<file path="src/rtl/fetch_prefetch_unit.sv">
// fetch_prefetch_unit: in-order instruction prefetch with credit-limited requests,
// a DEPTH-entry instruction FIFO and redirect flush of stale in-flight responses.
module fetch_prefetch_unit #(
  parameter logic [31:0] RESET_PC = 32'h0000_0000,
  parameter int          DEPTH    = 4
) (
  input  logic        clk,
  input  logic        rst_n,
  input  logic        redirect_valid,
  input  logic [31:0] redirect_pc,
  output logic        imem_req_valid,
  input  logic        imem_req_ready,
  output logic [31:0] imem_req_addr,
  input  logic        imem_resp_valid,
  input  logic [31:0] imem_resp_data,
  output logic        instr_valid,
  input  logic        instr_ready,
  output logic [31:0] instr,
  output logic [31:0] instr_pc
);
  localparam int AW = $clog2(DEPTH);
  localparam int PW = AW + 1;
  localparam int OW = $clog2(DEPTH + 1);
  localparam int CW = AW + 2;
  typedef enum logic [1:0] {IDLE, FETCH, FLUSH} state_t;
  state_t state, state_n;
  logic [31:0] fetch_pc, fetch_pc_n;
  logic [OW-1:0] outstanding, outstanding_n, discard, discard_n;
  logic [PW-1:0] wptr, rptr, pq_w, pq_r, occ;
  logic [31:0] data_q [DEPTH];
  logic [31:0] pc_q [DEPTH];
  logic [31:0] addr_q [DEPTH];
  logic acc, rsp, push, pop;
  assign occ            = wptr - rptr;
  assign instr_valid    = wptr != rptr;
  assign instr          = instr_valid ? data_q[rptr[AW-1:0]] : 32'h0000_0013;
  assign instr_pc       = instr_valid ? pc_q[rptr[AW-1:0]] : 32'h0;
  // Credit rule: buffered plus in-flight never exceeds DEPTH, so the FIFO cannot overflow.
  assign imem_req_valid = (state == FETCH) && (CW'(occ) + CW'(outstanding) < CW'(DEPTH));
  assign imem_req_addr  = fetch_pc;
  assign acc            = imem_req_valid && imem_req_ready;
  assign rsp            = imem_resp_valid && (outstanding != '0);
  assign pop            = instr_valid && instr_ready;
  assign push           = rsp && (state == FETCH) && (discard == '0) && !redirect_valid;
  always_comb begin
    outstanding_n = outstanding + OW'(acc) - OW'(rsp);
    discard_n     = (redirect_valid && state != FLUSH) ? outstanding_n
                                                       : discard - OW'(rsp && discard != '0);
    fetch_pc_n    = redirect_valid ? (redirect_pc & ~32'd3) : fetch_pc + (acc ? 32'd4 : 32'd0);
    state_n       = (discard_n != '0) ? FLUSH : FETCH;
  end
  always_ff @(posedge clk or negedge rst_n) begin
    if (!rst_n) begin
      state       <= IDLE;
      fetch_pc    <= RESET_PC;
      outstanding <= '0;
      discard     <= '0;
      wptr        <= '0;
      rptr        <= '0;
      pq_w        <= '0;
      pq_r        <= '0;
    end else begin
      state       <= state_n;
      fetch_pc    <= fetch_pc_n;
      outstanding <= outstanding_n;
      discard     <= discard_n;
      pq_w        <= pq_w + PW'(acc);
      pq_r        <= pq_r + PW'(rsp);
      wptr        <= redirect_valid ? '0 : wptr + PW'(push);
      rptr        <= redirect_valid ? '0 : rptr + PW'(pop);
    end
  end
  // Accepted addresses queue up alongside the requests so each response finds its PC.
  always_ff @(posedge clk) begin
    if (acc) addr_q[pq_w[AW-1:0]] <= fetch_pc;
    if (push) begin
      data_q[wptr[AW-1:0]] <= imem_resp_data;
      pc_q[wptr[AW-1:0]]   <= addr_q[pq_r[AW-1:0]];
    end
  end
endmodule

</file>
<file path="config.mk">
export PLATFORM = ihp-sg13g2
export DESIGN_NAME = fetch_prefetch_unit
export DESIGN_NICKNAME = d
export VERILOG_FILES = /design/src/rtl/fetch_prefetch_unit.sv
export SDC_FILE = /design/constraint.sdc
export NUM_CORES = 1
export LEC_CHECK = 0
export ABC_CLOCK_PERIOD_IN_PS = 2200
export BUFFER_PORTS_ARGS = -buffer_cell sg13g2_buf_4
export CAP_MARGIN = 10
export CELL_PAD_IN_SITES_DETAIL_PLACEMENT = 1
export CELL_PAD_IN_SITES_GLOBAL_PLACEMENT = 2
export CORE_ASPECT_RATIO = 0.6
export CORE_UTILIZATION = 40
export CTS_CLUSTER_SIZE = 4
export DETAILED_ROUTE_END_ITERATION = 6
export PLACE_DENSITY = 0.71
export SETUP_SLACK_MARGIN = 0.5
export SYNTH_ARGS = -nofsm -noshare
export SYNTH_HDL_FRONTEND = slang
export SYNTH_SLANG_ARGS = --single-unit
</file>
<file path="constraint.sdc">
create_clock -name clk -period 2.2 [get_ports clk]
set_input_delay 0.44 -clock clk [delete_from_list [all_inputs] [get_ports clk]]
set_output_delay 0.44 -clock clk [all_outputs]
set_load 0.02 [all_outputs]
</file>
* Word-level counts from Yosys, hierarchy flattened
Memory sizes are Yosys's and may differ from the RTL's.
Cells that the tools add are included.
** Cells by class
- Add/subtract/negate cells :: 10
- $mul :: 0
- Div/mod/pow operators :: 0
- Magnitude comparators :: 1
- Equal/unequal tests :: 3
- Shift operators :: 0
- Muxes and demuxes :: 12
- Bitwise operators :: 0
- Reduce and logical (&&, ||, !) cells :: 14
** Operator list (number)
- 32-bit 2-to-1 mux :: 3
- 32-bit by 3-bit adder with 32-bit output :: 1
- 3-bit by 1-bit adder with 3-bit output :: 5
- 3-bit 2-to-1 mux :: 4
- 1-bit logical AND :: 9
- 3-bit nonzero test :: 3
- 3-bit by 1-bit subtractor with 3-bit output :: 2
- 3-bit by 3-bit adder with 4-bit output :: 1
- 4-bit by 3-bit less-than comparator with 1-bit output (second input constant) :: 1
- 1-bit 2-to-1 mux :: 4
- 3-bit logical NOT :: 1
- 3-bit inequality test :: 1
- 3-bit subtractor :: 1
- 2-bit by 1-bit == test with 1-bit output (second input constant) :: 1
- 2-bit 2-to-1 mux :: 1
- 2-bit inequality test (second input constant) :: 1
- 1-bit logical NOT :: 1
** Word-level totals
- Register bits :: 52
- Bits in latches :: 0
- Bits in writable memories :: 384
- ROM bits :: 0
- Input bits :: 70
- Word-level logic and storage cells :: 51
- Memories kept :: 3
** Memories
- addr_q :: words 4, bits a word 32, read ports 1, clocked after memory_dff 0, write ports 1, line 32 : logic [31:0] addr_q [DEPTH];
- data_q :: words 4, bits a word 32, read ports 1, clocked after memory_dff 0, write ports 1, line 30 : logic [31:0] data_q [DEPTH];
- pc_q :: words 4, bits a word 32, read ports 1, clocked after memory_dff 0, write ports 1, line 31 : logic [31:0] pc_q [DEPTH];

* Longest topological paths before layout
Gate-level depths: netlist of run 1.
- Word-level depth :: 10
- Gate-level depth with buffers :: 12

* Least setup slack after synthesis of run 1
OpenSTA, ideal clock, no wires.
- Path kind :: register to output
- From :: register rptr[0]
- To :: output instr[13]
- Data arrival time :: 1.296 ns
- Data required time :: 1.760 ns
- Slack :: 0.464 ns
- Stages on the path, launching flop included :: 6
- Path through :: dfrbpq_1 > buf_2 > buf_1 > buf_1 > mux4_1 > and2_1
** Between the ends
- Longest elaborated chain between the ends :: 2
- Elaborated cells on any way between the ends :: 3
- Those cells by class :: 1 x eq/ne; 1 x mux; 1 x memory
** Ends and longest elaborated chain
- start, declared :: line 29 : logic [PW-1:0] wptr, rptr, pq_w, pq_r, occ;
- start signal, assigned :: line 70 : rptr <= redirect_valid ? '0 : rptr + PW'(pop);
- memory read 4 x 32 bit or 3-bit inequality test (tied branches)
- 32-bit 2-to-1 mux * :: line 36 : assign instr = instr_valid ? data_q[rptr[AW-1:0]] : 32'h0000_0013;
- end, declared :: line 18 : output logic [31:0] instr,
Every way passes the cells marked *; elsewhere a longest branch is shown, timed or not.

* Final worst setup path of run 1
- From :: register rptr[1]
- To :: register state[1]
** Between the ends
- Longest elaborated chain between the ends :: 10
** Ends and longest elaborated chain
- 3-bit subtractor :: line 34 : assign occ = wptr - rptr;
- 3-bit by 3-bit adder with 4-bit output :: line 39 : assign imem_req_valid = (state == FETCH) && (CW'(occ) + CW'(outstanding) < CW'(DEPTH));
- 4-bit by 3-bit less-than comparator with 1-bit output :: line 39
- 1-bit logical AND :: line 39
- 1-bit logical AND :: line 41 : assign acc = imem_req_valid && imem_req_ready;
- 3-bit by 1-bit adder with 3-bit output :: line 46 : outstanding_n = outstanding + OW'(acc) - OW'(rsp);
- 3-bit by 1-bit subtractor with 3-bit output :: line 46
- 3-bit 2-to-1 mux :: line 47 : discard_n = (redirect_valid && state != FLUSH) ? outstanding_n
- 3-bit nonzero test :: line 50 : state_n = (discard_n != '0) ? FLUSH : FETCH;
- 2-bit 2-to-1 mux :: line 50
- via state_n[1] :: line 26 : state_t state, state_n;
- end signal, assigned :: line 63 : state <= state_n;
- end, declared :: line 26
The timed path passes the listed nets, and every way through them passes these cells.

==> metrics, run 1 <==
post-DR wirelength/cell 33.07 um; fraction of the yosys area taken by sequential cells around 57%; initial antenna violation count 0; site row count 60; pin count of the biggest net entering global routing 17; Root Buffer Master sg13g2_buf_16; Hold Fails Final Rpt 0; Clk pin slew, worst setup/hold paths roughly 20 ps; GRT Overall Usage 8.082%; arrival time at the worst endpoint 2150 ps; cell area after synthesis between 30000 and 40000 sq um; biggest area contributors in the synthesized netlist sg13g2_dfrbpq_1 57%, sg13g2_mux2_1 19%, sg13g2_mux4_1 9.8%, sg13g2_buf_8 2.4%, sg13g2_and2_1 1.6%; Port Buffers 161; wire length of the first global-routing pass 104900 um; Placeable Area approximately 87000 sq um; data required time at the worst endpoint 2410 ps; type of the worst min-delay path in -> reg; clock tree skew after final layout between 8 and 9 ps; Pins Over Slew Limit 0; clock tree from TritonCTS built; synthesized-area fraction occupied by ao, oa, aoi and oai cells 1.273%; most frequently used cell type in the post-synthesis netlist sg13g2_dfrbpq_1; Worst Setup End Kind flip-flop; post-route fraction of the period consumed by the critical path 88.30%; leading register cell type out of synthesis sg13g2_dfrbpq_1; CP Launch Type flip-flop; buffer depth of the longest clock path 3; Die Span Y 266.2 um; post-synthesis to final-layout area growth 37.61%; setup repair after global routing missed its margin yes; XOR/XNOR Fraction of Synth Area 1.915%; DIE AREA 111900 sq um; average cell area after synthesis 26.73 sq um; Worst setup startpoint rptr[1]$_DFF_PN0_; sum of internal, switching and leakage power 28.34 mW; simple-gate area share of the yosys netlist about 5%; per-cell via count in the routed design 5.614; Hold Startpoint redirect_pc[17]; actual slew at the worst max-slew pin 434.5 ps; number of sinks handled by clock tree synthesis 416; ranking of synthesized cells by instance count 416 x sg13g2_dfrbpq_1, 368 x sg13g2_mux2_1, 92 x sg13g2_mux4_1; outcome finished with violations; post-synthesis cell type count 36; die boundary width 420.3 um; reported max-cap violation count 0; static leakage power 2704 nW; number of tap instances 0; global placer's final weighted congestion between 0.4 and 0.5; Yosys reg bits roughly 420; leading area contributor after synthesis sg13g2_dfrbpq_1; number of H-tree branching levels 4; vias after detailed routing 11870; Placed Cells 1883; Post-layout nets 2172; 1st-iter DRT viols 360; classification of the worst setup path reg -> reg; # hold bufs at CTS 0; post-detailed-placement half-perimeter wirelength 49680 um; Worst R2R Start rptr[1]$_DFF_PN0_; violations in the final reports max-fanout violations; iteration count of the initial detailed-routing pass 4; combinational family with the most area after synthesis multiplexers; Final TNS setup 0 ps; post-synthesis cell count between 1000 and 1500; pins over their fanout limit 1; number of global-route vias before repair 13650; Placement Cell Area 40020 sq um; Detailed Route WL 69900 um; Antenna Nets Post-Route 0; Fmax achieved 514.8 MHz; multiplexer share of the synthesized area around 29%; DRC violations left 0; Final Critical Period 1943 ps; gr ovfl total 0; count of antenna diodes in the layout 0; Worst Path Max Fanout 3; Worst IR Drop VDD between 10 and 15 mV; worst slew slack as a fraction of its limit 82.67%; final instance area 49030 sq um; number of synthesis warnings 1; post-route insts no fill 2114; portion of synthesized cell area occupied by the leading cell type 57.20%; TritonCTS Buffers 121; layout cell share with drive strength beyond 1 22.94%; worst skew pair latency 330 ps; number of endpoints failing setup at the final stage 0; Top Ports 168; Power Dens Cells 578.1 nW/um^2; Initial Util 40.81%
==> timing repair <==
action,in CTS,in global routing
setup buffers,58,38
endpoints found under the setup margin,404,388
resized for setup,214,103
pin swaps,24,26
==> power by group <==
| part | internal, mW | switching (mW) |
|---|---|---|
| clock network | 8.50 | 3.09 |
| registers | 12.3 | 0.593 |
| logic | 2.36 | 1.50 |
| total | 23.2 | 5.18 |
==> cell type report <==
cell class / instances / area [sq um]
tie: 372 / 2700
timing repair buffer: 419 / 6652
multi-input combinational: 761 / 13320
inverter: 11 / 63.50
sequential: 416 / 20390
clock buffer: 135 / 5895
fill: 4842 / 38280
==> critical path: stages, from the launching register on <==
cell and delay [ps]:
sg13g2_dfrbpq_2 200, sg13g2_xor2_1 150, sg13g2_mux2_2 210, sg13g2_buf_1 70, sg13g2_a22oi_1 90, sg13g2_buf_1 90
sg13g2_buf_1 60, sg13g2_buf_1 60, sg13g2_buf_1 80, sg13g2_buf_1 90, sg13g2_buf_1 90, sg13g2_buf_1 70
sg13g2_buf_2 80, sg13g2_nand4_1 130, sg13g2_mux2_1 170, sg13g2_a21oi_2 100, sg13g2_or4_1 100
==> cell families (layout without fill, tap and decap cells) <==
family	Yosys count	in the layout
muxes	461	461
xor gates and xnor gates	47	47
other	2	372
AOI/OAI and AO/OA	48	48
buffers and inverters	154	565
DFF	416	416
and+or+nand+nor	205	205
==> flip-flops by register name (all words and copies together) (netlist names) <==
| name | count |
|---|---|
| pq_r | 2 |
| rptr | 3 |
| wptr | 3 |
| pq_w | 2 |
| discard | 3 |
| imem_req_addr | 30 |
| state | 2 |
| outstanding | 3 |
| data_q | 128 |
| pc_q | 120 |
| addr_q | 120 |
==> placed cells by master, fill, tap and decap left out, types with 3 or more instances in the layout <==
master	count
sg13g2_nor3_2	8
sg13g2_xnor2_1	20
sg13g2_buf_4	121
sg13g2_mux2_1	368
sg13g2_nor2_1	13
sg13g2_tiehi	368
sg13g2_buf_2	45
sg13g2_and2_2	18
sg13g2_nand2_1	40
sg13g2_inv_1	9
sg13g2_nor3_1	5
sg13g2_buf_8	104
sg13g2_nand2_2	7
sg13g2_nand4_1	17
sg13g2_nor2_2	6
sg13g2_nor2b_1	4
sg13g2_nand2b_1	8
sg13g2_dfrbpq_2	7
sg13g2_and2_1	46
sg13g2_buf_1	130
sg13g2_and4_2	4
sg13g2_nand3_1	18
sg13g2_buf_16	154
sg13g2_tielo	4
sg13g2_xor2_1	27
sg13g2_a21oi_1	4
sg13g2_and3_2	3
sg13g2_o21ai_1	39
sg13g2_mux4_1	92
sg13g2_dfrbpq_1	409
==> metal layers <==
metal / part of all wire, % / vias up / global-route usage [%] / wire length [um]
Metal4: 0.36 / 0 / 0 / 249
Metal3: 47 / 27 / 13.95 / 32510
Metal5: 0 / - / 0 / 0
Metal1: - / 6397 / - / -
Metal2: 53 / 5445 / 18.85 / 37140
==> final timing paths <==
check	end	slack (ps)	depth (start not counted)
max	state[1]$_DFF_PN0_	260	16
min	imem_req_addr[17]$_DFF_PN0_	270	3
max reg2reg	state[1]$_DFF_PN0_	260	16
min reg2reg	addr_q[2][6]$_DFFE_PP_	290	2
max in group asynchronous	imem_req_addr[4]$_DFF_PN0_	1410	3
min in group asynchronous	imem_req_addr[16]$_DFF_PN0_	350	1
==> per-stage QoR <==
stage               hold slack [ps]  setup WS [ps]  util, %
floorplan                     261.9          463.7        -
CTS                           209.8          318.2    54.92
global placement              278.9          133.2    45.84
global route                  216.8          214.1    56.15
finish                        270.8          257.4    56.15
detailed placement            282.3          111.5    45.84
(Power assumes the default switching activity.)
==> run 2, diff against run 1 <==
--- a/config.mk
+++ b/config.mk
@@ -11,11 +11,12 @@
 export CELL_PAD_IN_SITES_DETAIL_PLACEMENT = 1
 export CELL_PAD_IN_SITES_GLOBAL_PLACEMENT = 2
 export CORE_ASPECT_RATIO = 0.6
-export CORE_UTILIZATION = 40
+export CORE_UTILIZATION = 45
 export CTS_CLUSTER_SIZE = 4
 export DETAILED_ROUTE_END_ITERATION = 6
-export PLACE_DENSITY = 0.71
+export PLACE_DENSITY = 0.79
 export SETUP_SLACK_MARGIN = 0.5
+export SLEW_MARGIN = 20
 export SYNTH_ARGS = -nofsm -noshare
 export SYNTH_HDL_FRONTEND = slang
 export SYNTH_SLANG_ARGS = --single-unit
==> constraint.sdc (replaced) <==
create_clock -name clk -period 2.2 [get_ports clk]
set_input_delay 0.33 -clock clk [delete_from_list [all_inputs] [get_ports clk]]
set_output_delay 0.33 -clock clk [all_outputs]
set_load 0.02 [all_outputs]
==> metrics, run 2 (synthesized netlist as in run 1, its figures left out) <==
crit-path max cell delay 210 ps (about the same); Top Ports 168 (unchanged); Final TNS setup 0 ps (unchanged); global placer's final weighted congestion 0.4726 (+0.64%); worst slew slack as a fraction of its limit 83.00% (+0.33 points); critical path's slowest cell sg13g2_or4_1; worst setup slack after placement 94.11 ps (-17.36 ps); post-synthesis to final-layout area growth 36.34%; gr ovfl total 0 (unchanged); GRT Max-Usage Layer Metal2; arrival time at the worst endpoint 2050 ps (-100 ps); number of flip-flops under the largest register name 128 (unchanged); Placement Cell Area 39870 sq um (-0.37%); post-DR wirelength/cell 32.74 um (-0.97%); site row count 57 (-5.0%); final-layout worst hold slack 168.4 ps (-102.4 ps); most common cell after layout, fill and taps aside sg13g2_dfrbpq_1; DRC violations left 0 (unchanged); GRT Overall Usage 8.482% (+0.40 points); most used cells in the layout excluding fill and tap cells 410 x sg13g2_dfrbpq_1, 368 x sg13g2_mux2_1, 368 x sg13g2_tiehi; reg2reg end state[1]$_DFF_PN0_; post-route fraction of the period consumed by the critical path 83.64% (-4.7 points); classification of the worst setup path reg -> reg; setup repair after global routing missed its margin yes; # hold bufs at CTS 0 (unchanged); flip-flop and latch area 20390 sq um (about the same); Worst Path Max Fanout 4 (+1); internal reg-to-reg setup slack 360 ps (+100 ps); routing usage on Metal3 14.39% (+0.44 points); pins over their fanout limit 1 (unchanged); endpoint of the most critical setup path state[1]$_DFF_PN0_; number of buffers and inverters on the critical path 5 (-4); pin count of the biggest net entering global routing 17 (unchanged); violations in the final reports max-fanout violations; worst skew pair latency 330 ps (about the same); number of global-route vias before repair 13530 (-0.88%); Reg2Reg Depth 12 (-4); Initial Util 45.57% (+4.8 points); number of fill cells 4123 (-15%); global-route Metal2 utilization 20.03% (+1.2 points); final instance area 48580 sq um (-0.92%); Clk pin slew, worst setup/hold paths 20 ps (about the same); Post-layout nets 2129 (-2.0%); initial antenna violation count 0 (unchanged); vias after detailed routing 11860 (-0.10%); instance count on the critical path 12 (-4); iteration count of the initial detailed-routing pass 5 (+1); wire length of the first global-routing pass 101400 um (-3.4%); Pins Over Slew Limit 0 (unchanged); TritonCTS Buffers 121 (unchanged); layout cell share with drive strength beyond 1 22.60% (-0.34 points); Final Critical Period 1840 ps (-102.5 ps); Antenna Nets Post-Route 0 (unchanged); Power Dens Cells 582.7 nW/um^2 (+0.79%); clock tree skew after final layout 8.939 ps (+0.7883 ps); buffer depth of the longest clock path 3 (unchanged); type of the worst min-delay path in -> reg; data required time at the worst endpoint 2410 ps (about the same); Worst IR Drop VDD 7.855 mV (-46%); per-cell via count in the routed design 5.725 (+2.0%); number of H-tree branching levels 4 (unchanged); reported max-cap violation count 0 (unchanged); fin worst setup slack 359.9 ps (+102.5 ps); static leakage power 2158 nW (-20%); Multi-input gate area 13320 sq um (about the same); list of cells traversed by the critical path xor2_1 > buf_2 > xor2_1 > a221oi_1 > buf_2 > buf_1 > buf_1 > and3_2 > buf_8 > xnor2_1 > a21oi_2 > or4_1; Worst Setup End Kind flip-flop; number of tap instances 0 (unchanged); cell family with most CP delay buffers and inverters; number of sinks handled by clock tree synthesis 416 (unchanged); count of antenna diodes in the layout 0 (unchanged); Hold Fails Final Rpt 0 (unchanged); Die Span Y 253.0 um (-5.0%); Root Buffer Master sg13g2_buf_16; outcome finished with violations; Worst setup startpoint wptr[1]$_DFF_PN0_; Detailed Route WL 67810 um (-3.0%); Worst R2R Start wptr[1]$_DFF_PN0_; Fmax achieved 543.4 MHz (+5.6%); number of endpoints failing setup at the final stage 0 (unchanged); actual slew at the worst max-slew pin 426.3 ps (-8.192 ps); die boundary width 398.3 um (-5.2%); DIE AREA 100700 sq um (-10%); Port Buffers 161 (unchanged); CP Launch Type flip-flop; Placeable Area 78190 sq um (-10%); 1st-iter DRT viols 298 (-17%); clock tree from TritonCTS built; GR Layer Usage Metal4 0% (unchanged); post-detailed-placement half-perimeter wirelength 47900 um (-3.6%)
-- run 2: cell count changes in the layout (fill, tap and decap cells not counted), moves of 2 or more --
cell / before / now
sg13g2_and2_2: 18 / 16
sg13g2_buf_2: 45 / 23
sg13g2_buf_16: 154 / 158
sg13g2_and2_1: 46 / 48
sg13g2_buf_4: 121 / 160
sg13g2_buf_1: 130 / 98
sg13g2_buf_8: 104 / 72
-- run 2: area by class of cell --
cell class,instances,share of cell area [%]
clock buffers,135,12.14
inverters,11,0.1270
multi-input cells,761,27.41
flip-flops and latches,416,41.98
tie cells,372,5.558
repair buffers,376,12.79
-- run 2: tightest hold or removal path, delay by kind of cell --
family / cells / cell delay, ps
AOI/OAI and AO/OA: 1 / 40
buffers and inverters: 1 / 60
and+or+nand+nor: 1 / 40
-- run 2: worst min-delay path by stage --
stage                                       start                     endpoint  slack (ps)  cells after the start
final                             redirect_pc[12]  imem_req_addr[12]$_DFF_PN0_         170                      3
after global routing               redirect_pc[8]   imem_req_addr[8]$_DFF_PN0_         120                      3
after CTS                         redirect_pc[12]  imem_req_addr[12]$_DFF_PN0_         100                      3
after detailed placement   addr_q[2][6]$_DFFE_PP_       addr_q[2][6]$_DFFE_PP_         280                      2
after global placement     addr_q[2][6]$_DFFE_PP_       addr_q[2][6]$_DFFE_PP_         280                      2
after floorplan           addr_q[2][23]$_DFFE_PP_      addr_q[2][23]$_DFFE_PP_         260                      2
-- run 2: power breakdown --
part / internal (mW) / switching, mW / total, mW
sequential: 12.3 / 0.620 / 12.9
clock: 8.50 / 3.08 / 11.6
combinational: 2.34 / 1.46 / 3.81
total: 23.1 / 5.17 / 28.3
-- run 2: stage by stage --
| stage | util, % | instances | power (mW) |
|---|---|---|---|
| after global placement | 51.00 | 1873 | 16.34 |
| after detailed placement | 51.00 | 1873 | 16.43 |
| final | 62.13 | 2071 | 28.30 |
| after CTS | 60.15 | 2044 | 28.19 |
| after global routing | 62.13 | 2071 | 29.17 |
| after floorplan | - | 1703 | 15.51 |
-- run 2: timing repair --
item                                    CTS  global route
gates resized for setup                 167           153
endpoints found under the setup margin  374           373
setup buffers                            36            27
pin swaps                                14            21
-- run 2: metal layers --
metal | wire length [um] | up-vias | part of all wire [%]
Metal3 | 30590 | 39 | 45
Metal2 | 36990 | 5515 | 55
Metal1 | - | 6303 | -
Metal4 | 237 | 0 | 0.35
Metal5 | 0 | - | 0
==> run 3, diff against run 2 <==
--- a/config.mk
+++ b/config.mk
@@ -5,16 +5,17 @@
 export SDC_FILE = /design/constraint.sdc
 export NUM_CORES = 1
 export LEC_CHECK = 0
-export ABC_CLOCK_PERIOD_IN_PS = 2200
+export ABC_AREA = 1
+export ABC_CLOCK_PERIOD_IN_PS = 1900
 export BUFFER_PORTS_ARGS = -buffer_cell sg13g2_buf_4
 export CAP_MARGIN = 10
 export CELL_PAD_IN_SITES_DETAIL_PLACEMENT = 1
 export CELL_PAD_IN_SITES_GLOBAL_PLACEMENT = 2
 export CORE_ASPECT_RATIO = 0.6
-export CORE_UTILIZATION = 45
+export CORE_UTILIZATION = 39
 export CTS_CLUSTER_SIZE = 4
 export DETAILED_ROUTE_END_ITERATION = 6
-export PLACE_DENSITY = 0.79
+export PLACE_DENSITY = 0.8
 export SETUP_SLACK_MARGIN = 0.5
 export SLEW_MARGIN = 20
 export SYNTH_ARGS = -nofsm -noshare
==> constraint.sdc (replaced) <==
create_clock -name clk -period 1.9 [get_ports clk]
set_input_delay 0.285 -clock clk [delete_from_list [all_inputs] [get_ports clk]]
set_output_delay 0.285 -clock clk [all_outputs]
set_load 0.02 [all_outputs]
==> metrics, run 3 <==
outcome finished with violations; violations in the final reports max-fanout violations, negative setup slack; post-synthesis to final-layout area growth 43.80%; leading area contributor after synthesis sg13g2_dfrbpq_1; biggest area contributors in the synthesized netlist sg13g2_dfrbpq_1 57%, sg13g2_nand2_1 10%, sg13g2_o21ai_1 10%, sg13g2_a21oi_1 6.6%, sg13g2_inv_1 4.4%; vias after detailed routing 17760 (+50%); count of antenna diodes in the layout 0 (unchanged); post-synthesis cell count 2386 (+79%); number of H-tree branching levels 4 (unchanged); ranking of synthesized cells by instance count 507 x sg13g2_nand2_1, 416 x sg13g2_dfrbpq_1, 395 x sg13g2_o21ai_1; fin worst setup slack -543.9 ps (-903.8 ps); number of sinks handled by clock tree synthesis 416 (unchanged); leading register cell type out of synthesis sg13g2_dfrbpq_1; portion of synthesized cell area occupied by the leading cell type 56.68% (-0.52 points); buffer depth of the longest clock path 3 (unchanged); sum of internal, switching and leakage power 31.94 mW (+13%); Worst Path Max Fanout 4 (unchanged); Initial Util 39.81% (-5.8 points); DRC violations left 0 (unchanged); classification of the worst setup path reg -> reg; reported max-cap violation count 0 (unchanged); Die Span Y 270.2 um (+6.8%); cell area after synthesis 35960 sq um (+0.93%); wire length of the first global-routing pass 135900 um (+34%); type of the worst min-delay path in -> reg; Reg2Reg Depth 20 (+8); worst setup slack after placement -395.7 ps (-489.8 ps); post-detailed-placement half-perimeter wirelength 66470 um (+39%); # hold bufs at CTS 0 (unchanged); Port Buffers 161 (unchanged); CP Launch Type flip-flop; GR Layer Usage Metal4 0.08075% (+0.081 points); fraction of the yosys area taken by sequential cells 56.68% (-0.52 points); Detailed Route WL 90800 um (+34%); layout cell share with drive strength beyond 1 19.80% (-2.8 points); post-synthesis cell type count 29 (-19%); per-cell via count in the routed design 5.429 (-5.2%); static leakage power 2517 nW (+17%); global-route Metal2 utilization 22.52% (+2.5 points); worst slew slack as a fraction of its limit 82.13% (-0.87 points); number of global-route vias before repair 19300 (+43%); data required time at the worst endpoint 2120 ps (-290 ps); average cell area after synthesis 15.07 sq um (-44%); setup repair after global routing missed its margin yes; actual slew at the worst max-slew pin 448.1 ps (+21.74 ps); Worst Setup End Kind flip-flop; most common cell after layout, fill and taps aside sg13g2_nand2_1; Antenna Nets Post-Route 0 (unchanged); Yosys reg bits 416 (unchanged); Clk pin slew, worst setup/hold paths 20 ps (about the same); Pins Over Slew Limit 0 (unchanged); number of tap instances 0 (unchanged); clock tree from TritonCTS built; number of synthesis warnings 1 (unchanged); number of instances on the worst hold path 3 (unchanged); initial antenna violation count 0 (unchanged); GRT Overall Usage 9.868% (+1.4 points); global placer's final weighted congestion 0.4804 (+1.7%); gr ovfl total 0 (unchanged); post-route fraction of the period consumed by the critical path 128.6% (+45 points); site row count 61 (+7.0%); Worst IR Drop VDD 14.90 mV (+90%); Power Dens Cells 617.8 nW/um^2 (+6.0%); Root Buffer Master sg13g2_buf_16; Post-layout nets 3336 (+57%); DIE AREA 115400 sq um (+15%); die boundary width 427 um (+7.2%); most frequently used cell type in the post-synthesis netlist sg13g2_nand2_1; routing usage on Metal3 17.32% (+2.9 points); Placeable Area 90310 sq um (+16%); number of endpoints failing setup at the final stage 89 (+89); most used cells in the layout excluding fill and tap cells 478 x sg13g2_nand2_1, 410 x sg13g2_dfrbpq_1, 395 x sg13g2_o21ai_1; post-DR wirelength/cell 27.75 um (-15%); worst skew pair latency 340 ps (about the same); Top Ports 168 (unchanged); Final Critical Period 2444 ps (+603.8 ps); Hold Fails Final Rpt 0 (unchanged); GRT Max-Usage Layer Metal2; clock tree skew after final layout 13.70 ps (+4.762 ps); arrival time at the worst endpoint 2670 ps (+620 ps); 1st-iter DRT viols 659 (+120%); number of flip-flops under the largest register name 128 (unchanged); pin count of the biggest net entering global routing 17 (unchanged); pins over their fanout limit 1 (unchanged); TritonCTS Buffers 121 (unchanged); iteration count of the initial detailed-routing pass 4 (-1); Fmax achieved 409.2 MHz (-25%)
run 3: worst max-delay path, cell delays in order (launching register included):
cell,delay (ps)
sg13g2_dfrbpq_2,220
sg13g2_inv_4,40
sg13g2_nand2_2,60
sg13g2_nand2b_2,110
sg13g2_nand2_2,60
sg13g2_nand2_2,40
sg13g2_nand2_2,50
sg13g2_nor3_2,170
sg13g2_nand4_1,180
sg13g2_nor3_2,140
sg13g2_nand4_1,120
sg13g2_buf_2,110
sg13g2_nor3_2,150
sg13g2_nand4_1,240
sg13g2_nor3_2,150
sg13g2_buf_2,130
sg13g2_buf_1,90
sg13g2_nand3_1,90
sg13g2_nand2_1,50
sg13g2_nand3_1,80
sg13g2_nand2_1,40
run 3: area by class of cell:
cell class,instances,area [sq um]
timing repair buffer,592,8274
multi-input combinational,1472,12870
fill,5867,38610
tie,372,2700
inverter,291,1626
clock buffer,129,5851
sequential,416,20390
run 3: path summary, 6_finish.rpt:
check | to | startpoint | slack, ps
setup reg to reg | imem_req_addr[31]$_DFF_PN0_ | wptr[0]$_DFF_PN0_ | -540
setup / recovery | imem_req_addr[31]$_DFF_PN0_ | wptr[0]$_DFF_PN0_ | -540
max in group asynchronous | rptr[0]$_DFF_PN0_ | rst_n | 1160
hold / removal | imem_req_addr[23]$_DFF_PN0_ | redirect_pc[23] | 120
min in group asynchronous | imem_req_addr[23]$_DFF_PN0_ | rst_n | 160
hold reg to reg | addr_q[0][2]$_DFFE_PP_ | addr_q[0][2]$_DFFE_PP_ | 290
run 3: where the power goes:
| group | internal, mW | switching [mW] | total [mW] |
|---|---|---|---|
| clock network | 9.80 | 3.67 | 13.5 |
| registers | 13.6 | 0.562 | 14.1 |
| logic | 1.62 | 2.72 | 4.34 |
| total | 25.0 | 6.96 | 31.9 |
run 3: cells by family (layout without fill, tap and decap cells):
group | count (synthesis) | after routing | share of synthesized area, %
simple gates | 739 | 739 | 15.48
compound gates | 717 | 717 | 18.40
buf+inv | 496 | 1012 | 8.755
flops | 416 | 416 | 56.68
xor+xnor | 16 | 16 | 0.6459
other cells | 2 | 372 | 0.04037
run 3: layer usage:
metal	wire (um)	vias to the layer above
Metal1	-	9404
Metal2	47200	8166
Metal3	42550	193
Metal4	1062	0
Metal5	0	-
run 3: stage by stage:
step                setup TNS (ps)  hold slack, ps  area (sq um)  utilization (%)  instances
floorplan                   -427.9           265.7         38720                -       2756
global placement             -2729           277.6         42330            46.87       3027
detailed placement           -6837           281.8         42330            46.87       3027
CTS                         -10100           55.28         49640            54.96       3213
global route                -28500           33.52         51710            57.25       3272
finish                      -14730           116.0         51710            57.25       3272
run 3: what timing repair did:
item,CTS,global route
pin swaps,29,50
setup buffers,57,59
gates resized for setup,190,223
endpoints found under the setup margin,474,477
